## config.mk

```make
export PLATFORM = asap7
export DESIGN_NAME = rf_pkt_capture
export DESIGN_NICKNAME = d
export VERILOG_FILES = /design/src/rtl/rf_pkt_pkg.sv /design/src/rtl/rf_pulse_sync.sv /design/src/rtl/rf_pkt_capture.sv
export SDC_FILE = /design/constraint.sdc
export NUM_CORES = 1
export LEC_CHECK = 0
export ABC_AREA = 1
export BUFFER_PORTS_ARGS = -buffer_cell BUFx3_ASAP7_75t_R
export CORE_AREA = 1 1 16.4 16.6
export CORNER = TC
export CTS_CLUSTER_DIAMETER = 25
export DETAILED_ROUTE_END_ITERATION = 8
export DIE_AREA = 0 0 17.4 17.6
export PLACE_DENSITY_LB_ADDON = 0.1
export SLEW_MARGIN = 20
export SYNTH_ARGS = -nofsm -noshare
export SYNTH_HDL_FRONTEND = slang
export SYNTH_HIERARCHICAL = 1
export SYNTH_MINIMUM_KEEP_SIZE = 0
export SYNTH_SLANG_ARGS = --single-unit
```

## constraint.sdc

```tcl
# times in ps, capacitances in fF
create_clock -name i_PCLK -period 290 [get_ports i_PCLK]
set_input_delay 29 -clock i_PCLK [delete_from_list [all_inputs] [get_ports i_PCLK]]
set_output_delay 29 -clock i_PCLK [all_outputs]
set_load 2 [all_outputs]
```

## src/rtl/rf_pkt_pkg.sv

```systemverilog
// Shared types and defaults for the RF packet capture path.
package rf_pkt_pkg;

  typedef enum logic {
    HUNT = 1'b0,
    HOLD = 1'b1
  } cap_state_t;

  localparam int          PKT_W_DEF      = 64;
  localparam logic [63:0] SYNC_MASK_DEF  = 64'h7C00_001F_0000_0000;
  localparam logic [63:0] SYNC_PAT_DEF   = 64'h7C00_001F_0000_0000;
  localparam int          PCNT_W         = 2;
  localparam int          RF_SYNC_STAGES = 2;

  // Bit counter must be able to hold the value pkt_w itself.
  function automatic int bcnt_width(input int pkt_w);
    return $clog2(pkt_w + 1);
  endfunction

endpackage

```

## src/rtl/rf_pulse_sync.sv

```systemverilog
// Optional flop-chain synchronizer followed by a registered rising-edge detector.
// rise_o is a one-cycle pulse, one edge after the synchronized input goes high.
module rf_pulse_sync #(
  parameter int STAGES = 2
) (
  input  logic clk_i,
  input  logic srst_i,
  input  logic d_i,
  output logic rise_o
);

  logic sync_val;
  logic prev_q;
  logic rise_q;

  generate
    if (STAGES == 0) begin : g_direct
      // Caller guarantees d_i already lives in the clk_i domain.
      assign sync_val = d_i;
    end else begin : g_sync
      logic [STAGES-1:0] sync_q;
      always_ff @(posedge clk_i) begin
        if (srst_i) begin
          sync_q <= '0;
        end else begin
          sync_q <= (sync_q << 1) | STAGES'(d_i);
        end
      end
      assign sync_val = sync_q[STAGES-1];
    end
  endgenerate

  always_ff @(posedge clk_i) begin
    if (srst_i) begin
      prev_q <= 1'b0;
      rise_q <= 1'b0;
    end else begin
      prev_q <= sync_val;
      rise_q <= sync_val & ~prev_q;
    end
  end

  assign rise_o = rise_q;

endmodule

```

## src/rtl/rf_pkt_capture.sv

```systemverilog
// RF pulse-position packet capture: counts pulses per bit window, shifts bits in,
// and latches a packet once PKT_W bits carry the sync pattern.
module rf_pkt_capture
  import rf_pkt_pkg::*;
#(
  parameter int               PKT_W     = PKT_W_DEF,
  parameter logic [PKT_W-1:0] SYNC_MASK = SYNC_MASK_DEF,
  parameter logic [PKT_W-1:0] SYNC_PAT  = SYNC_PAT_DEF
) (
  input  logic             i_PCLK,
  input  logic             i_RST,
  input  logic             i_RX,
  input  logic             rfin,
  input  logic             sh_en,
  input  logic             i_PKT_ACK,
  output logic [PKT_W-1:0] o_PKT,
  output logic             pkt_rec,
  output logic             o_OVR,
  output logic             o_ERR
);

  localparam int                BCNT_W    = bcnt_width(PKT_W);
  localparam logic [BCNT_W-1:0] BCNT_FULL = BCNT_W'(PKT_W);

  cap_state_t        state_q, state_d;
  logic [PKT_W-1:0]  sr_q, sr_d;
  logic [PKT_W-1:0]  pkt_q, pkt_d;
  logic [PCNT_W-1:0] pcnt_q, pcnt_d;
  logic [BCNT_W-1:0] bcnt_q, bcnt_d;
  logic              ovr_q, ovr_d;
  logic              err_q, err_d;
  logic              shifted_q, shifted_d;
  logic              rx_q;
  logic              pulse_ev;
  logic              win_close;
  logic              match;

  rf_pulse_sync #(.STAGES(RF_SYNC_STAGES)) u_rf_sync (
    .clk_i  (i_PCLK),
    .srst_i (i_RST),
    .d_i    (rfin),
    .rise_o (pulse_ev)
  );

  // sh_en is already synchronous, so only its edge detector is used.
  rf_pulse_sync #(.STAGES(0)) u_sh_sync (
    .clk_i  (i_PCLK),
    .srst_i (i_RST),
    .d_i    (sh_en),
    .rise_o (win_close)
  );

  // Only look for sync on the cycle right after a shift, so a held sr cannot re-match.
  assign match = shifted_q && (bcnt_q == BCNT_FULL) && ((sr_q & SYNC_MASK) == SYNC_PAT);

  always_ff @(posedge i_PCLK) begin
    if (i_RST) begin
      state_q   <= HUNT;
      sr_q      <= '0;
      pkt_q     <= '0;
      pcnt_q    <= '0;
      bcnt_q    <= '0;
      ovr_q     <= 1'b0;
      err_q     <= 1'b0;
      shifted_q <= 1'b0;
      rx_q      <= 1'b0;
    end else begin
      state_q   <= state_d;
      sr_q      <= sr_d;
      pkt_q     <= pkt_d;
      pcnt_q    <= pcnt_d;
      bcnt_q    <= bcnt_d;
      ovr_q     <= ovr_d;
      err_q     <= err_d;
      shifted_q <= shifted_d;
      rx_q      <= i_RX;
    end
  end

  always_comb begin
    state_d   = state_q;
    sr_d      = sr_q;
    pkt_d     = pkt_q;
    pcnt_d    = pcnt_q;
    bcnt_d    = bcnt_q;
    ovr_d     = ovr_q;
    err_d     = err_q;
    shifted_d = 1'b0;

    if (!i_RX) begin
      state_d = HUNT;
      sr_d    = '0;
      pcnt_d  = '0;
      bcnt_d  = '0;
    end else begin
      if (!rx_q) begin
        ovr_d = 1'b0;
        err_d = 1'b0;
      end

      if (win_close) begin
        sr_d      = {sr_q[PKT_W-2:0], (pcnt_q != '0)};
        shifted_d = 1'b1;
        if (pcnt_q >= PCNT_W'(2)) begin
          err_d = 1'b1;
        end
        if (bcnt_q != BCNT_FULL) begin
          bcnt_d = bcnt_q + BCNT_W'(1);
        end
        // A pulse landing on the closing edge belongs to the next window.
        pcnt_d = PCNT_W'(pulse_ev);
      end else if (pulse_ev && (pcnt_q != '1)) begin
        pcnt_d = pcnt_q + PCNT_W'(1);
      end

      if (state_q == HUNT) begin
        if (match) begin
          state_d = HOLD;
          pkt_d   = sr_q;
        end
      end else begin
        if (match) begin
          ovr_d = 1'b1;
        end
        if (i_PKT_ACK) begin
          state_d   = HUNT;
          sr_d      = '0;
          bcnt_d    = '0;
          shifted_d = 1'b0;
        end
      end
    end
  end

  assign o_PKT   = pkt_q;
  assign pkt_rec = (state_q == HOLD);
  assign o_OVR   = ovr_q;
  assign o_ERR   = err_q;

endmodule

```

==> results.py <==
metrics = {
    "clock_network": {
        "cts_resized": 0,
        "cts_hold_buf": 13,
        "root_buffer": "BUFx4",
        "clkSinkCount": 148,
        "cts_setup_buffers": 0,
        "cts.clk_slew.worst_paths_ps": 15,
        "h-tree-depth": 4,
        "clock_latency_ps": 84,
        "cts_buffer_depth": 2,
        "cts_buffers": 17,
        "cts_tree": "done",
    },
    "finish": {
        "nets": 834,
        "syn_to_final_growth_pct": 14.13,
        "drive_above_1_share": 0.3214,
        "antennaDiodeCount": 0,
        "fill_cells": 1231,
    },
    "grt": {
        "grt_pass1_vias": 5507,
        "grt_remaining_overflow": 0,
        "grt_max_degree": 69,
        "grt_pass1_wl_um": 2405,
        "grt_use_total": 0.05898,
    },
    "floorplanning": {
        "die_w_um": 17.40,
        "dieArea_um2": 306.2,
        "core_um2": 236.0,
        "start_util": 0.3962,
        "fp-row-count": 57,
        "io_pins": 73,
        "die_h_um": 17.60,
    },
    "drt": {
        "drt_iter0_drc": 125,
        "avgRoutedWirePerCell_um": 1.451,
        "drc": 0,
        "via_per_inst": 5.687,
        "ant_nets": 0,
        "vias": 5425,
        "first_pass_iters": 2,
        "totalWireLength_um": 1384,
    },
    "logic_synthesis": {
        "syn_nets": 759,
        "synth.avg_cell_area_um2": 0.1242,
        "ys_seq_area_frac": 0.4615,
        "synth_flop_cell": "DFFHQNx1",
        "synth_area_leaders": "DFFHQNx1 46%, NOR2x1 13%, AND2x2 11%",
        "synth.largest_area_cell": "DFFHQNx1",
        "yosysTopAreaCellShare": 0.4615,
        "synth_seq_cells": 148,
        "yosysMostFrequentCell": "DFFHQNx1",
        "async_flop_share": 0,
        "synthCells": 753,
        "yosysWarnings": 34,
        "synth_cell_types": 28,
        "synth_common_cells": "148 x DFFHQNx1, 139 x NOR2x1, 138 x INVx1",
        "syn-cell-area_um2": 93.52,
    },
    "hold_path": {
        "hold_class": "in2reg",
    },
    "status": {
        "outcome": "finished, final reports clean",
    },
    "sta": {
        "skew_ps": 6.957,
        "maxSlewHeadroom": 0.6381,
        "final_max_slew_viol_count": 0,
        "worstMarginPinSlew_ps": 115.8,
        "post-route-period-util": 0.9305,
        "fin_crit_ps": 269.8,
        "setup_tns_ps": 0,
        "hold_slack_ps": 6.126,
        "finalSetupViolations": 0,
        "fmax_ghz": 3.706,
        "grt_setup_unrepaired": "false",
        "hold_viol": 0,
    },
    "setup_path": {
        "cp_max_fo": 32,
        "worstPathCellList": "NOR2x2 -> NAND2x2 -> NOR3x1 -> NAND3x2 -> BUFx6f -> AND2x2 -> NOR2x1",
        "required_ps": 367,
        "critPathLaunchType": "flop",
        "critPathSlowestCell": "DFFHQNx1",
        "crit_type": "reg2reg",
        "path_buf_inv": 1,
        "crit_path_end_kind": "flop",
        "crit_arrival_ps": 347,
        "cpPeakStageDelay_ps": 69,
        "crit_family": "simple AND/OR/NAND/NOR gates",
    },
    "power_and_ir_drop": {
        "vdd_ir_drop_max_uv": 3512,
        "powerDensity_nw_per_um2": 11190,
        "leakagePower_nw": 108.8,
    },
    "placement": {
        "globalplace.congestion": 0.5198,
        "dp_hpwl_um": 950.4,
        "io_buffers": 72,
    },
    "job": {
        "maxCapViolCount": 0,
    },
}
-- path summary, 6_finish.rpt --
kind | startpoint | endpoint | slack [ps] | depth (start not counted)
min | i_RST | rx_q | 6 | 4
max reg2reg | sr_q[33] | o_PKT[27] | 20 | 7
min reg2reg | u_rf_sync/g_sync.sync_q[0] | u_rf_sync/g_sync.sync_q[1] | 49 | 1
max | sr_q[33] | o_PKT[27] | 20 | 7
-- registers in the layout, indices dropped and copies added (netlist names), 2 cells and up --
register	cells
sr_q	64
o_PKT	64
pcnt_q	2
u_rf_sync/g_sync.sync_q	2
bcnt_q	7
-- final cells by class --
cell class,count,area (um^2),share of cell area
tap,114,3.324,0.03115
clock buffer,24,4.272,0.04003
sequential,148,43.16,0.4044
inverter,140,6.226,0.05833
clock inverter,7,0.5395,0.005055
multi-input combinational,423,40.47,0.3792
timing repair buffer,98,8.733,0.08183
-- power breakdown --
group / switching [mW] / leakage (nW) / internal [mW]
Sequential: 0.00103 / 32.4 / 0.608
Combinational: 0.0346 / 69.7 / 0.0139
Clock: 0.232 / 6.78 / 0.304
Total: 0.268 / 109 / 0.926
-- cell usage in the layout (no fill, tap or decap), types with 11 or more instances in the layout --
cell type	count
AND2x2	114
AO21x1	58
AOI21x1	11
BUFx10	19
BUFx2	15
BUFx3	80
DFFHQNx1	148
INVx1	136
NOR2x1	139
OA21x2	12
OAI21x1	55
-- worst min-delay path, delay by kind of cell --
| family | cells | cell delay, ps |
|---|---|---|
| buffers and inverters | 3 | 55 |
| and+or+nand+nor | 1 | 16 |
-- kinds of logic (layout without fill, tap and decap cells) --
family / Yosys count / count (layout) / synth area share
and+or+nand+nor: 281 / 281 / 0.2736
buffers and inverters: 182 / 269 / 0.1057
AOI/OAI and AO/OA: 139 / 139 / 0.1540
xor gates and xnor gates: 3 / 3 / 0.005145
DFF: 148 / 148 / 0.4615
-- metrics by stage --
| step | worst slack [ps] | cells | cell area [um^2] | util | power (mW) |
|---|---|---|---|---|---|
| after floorplan | 48.39 | 753 | 93.52 | - | 0.6702 |
| after global placement | 31.69 | 910 | 101.0 | 0.4278 | 0.6748 |
| after detailed placement | 25.79 | 910 | 101.0 | 0.4278 | 0.6751 |
| after CTS | 23.94 | 954 | 106.7 | 0.4522 | 1.206 |
| after global routing | 12.31 | 954 | 106.7 | 0.4522 | 1.225 |
| final | 20.15 | 954 | 106.7 | 0.4522 | 1.194 |
-- metal layers --
layer	wire length, um	GRT usage
M2	630	0.1354
M3	640	0.1137
M4	75	0.02237
M5	38	0.01753
M6	0	0
M7	0	0
(Power assumes the default switching activity.)
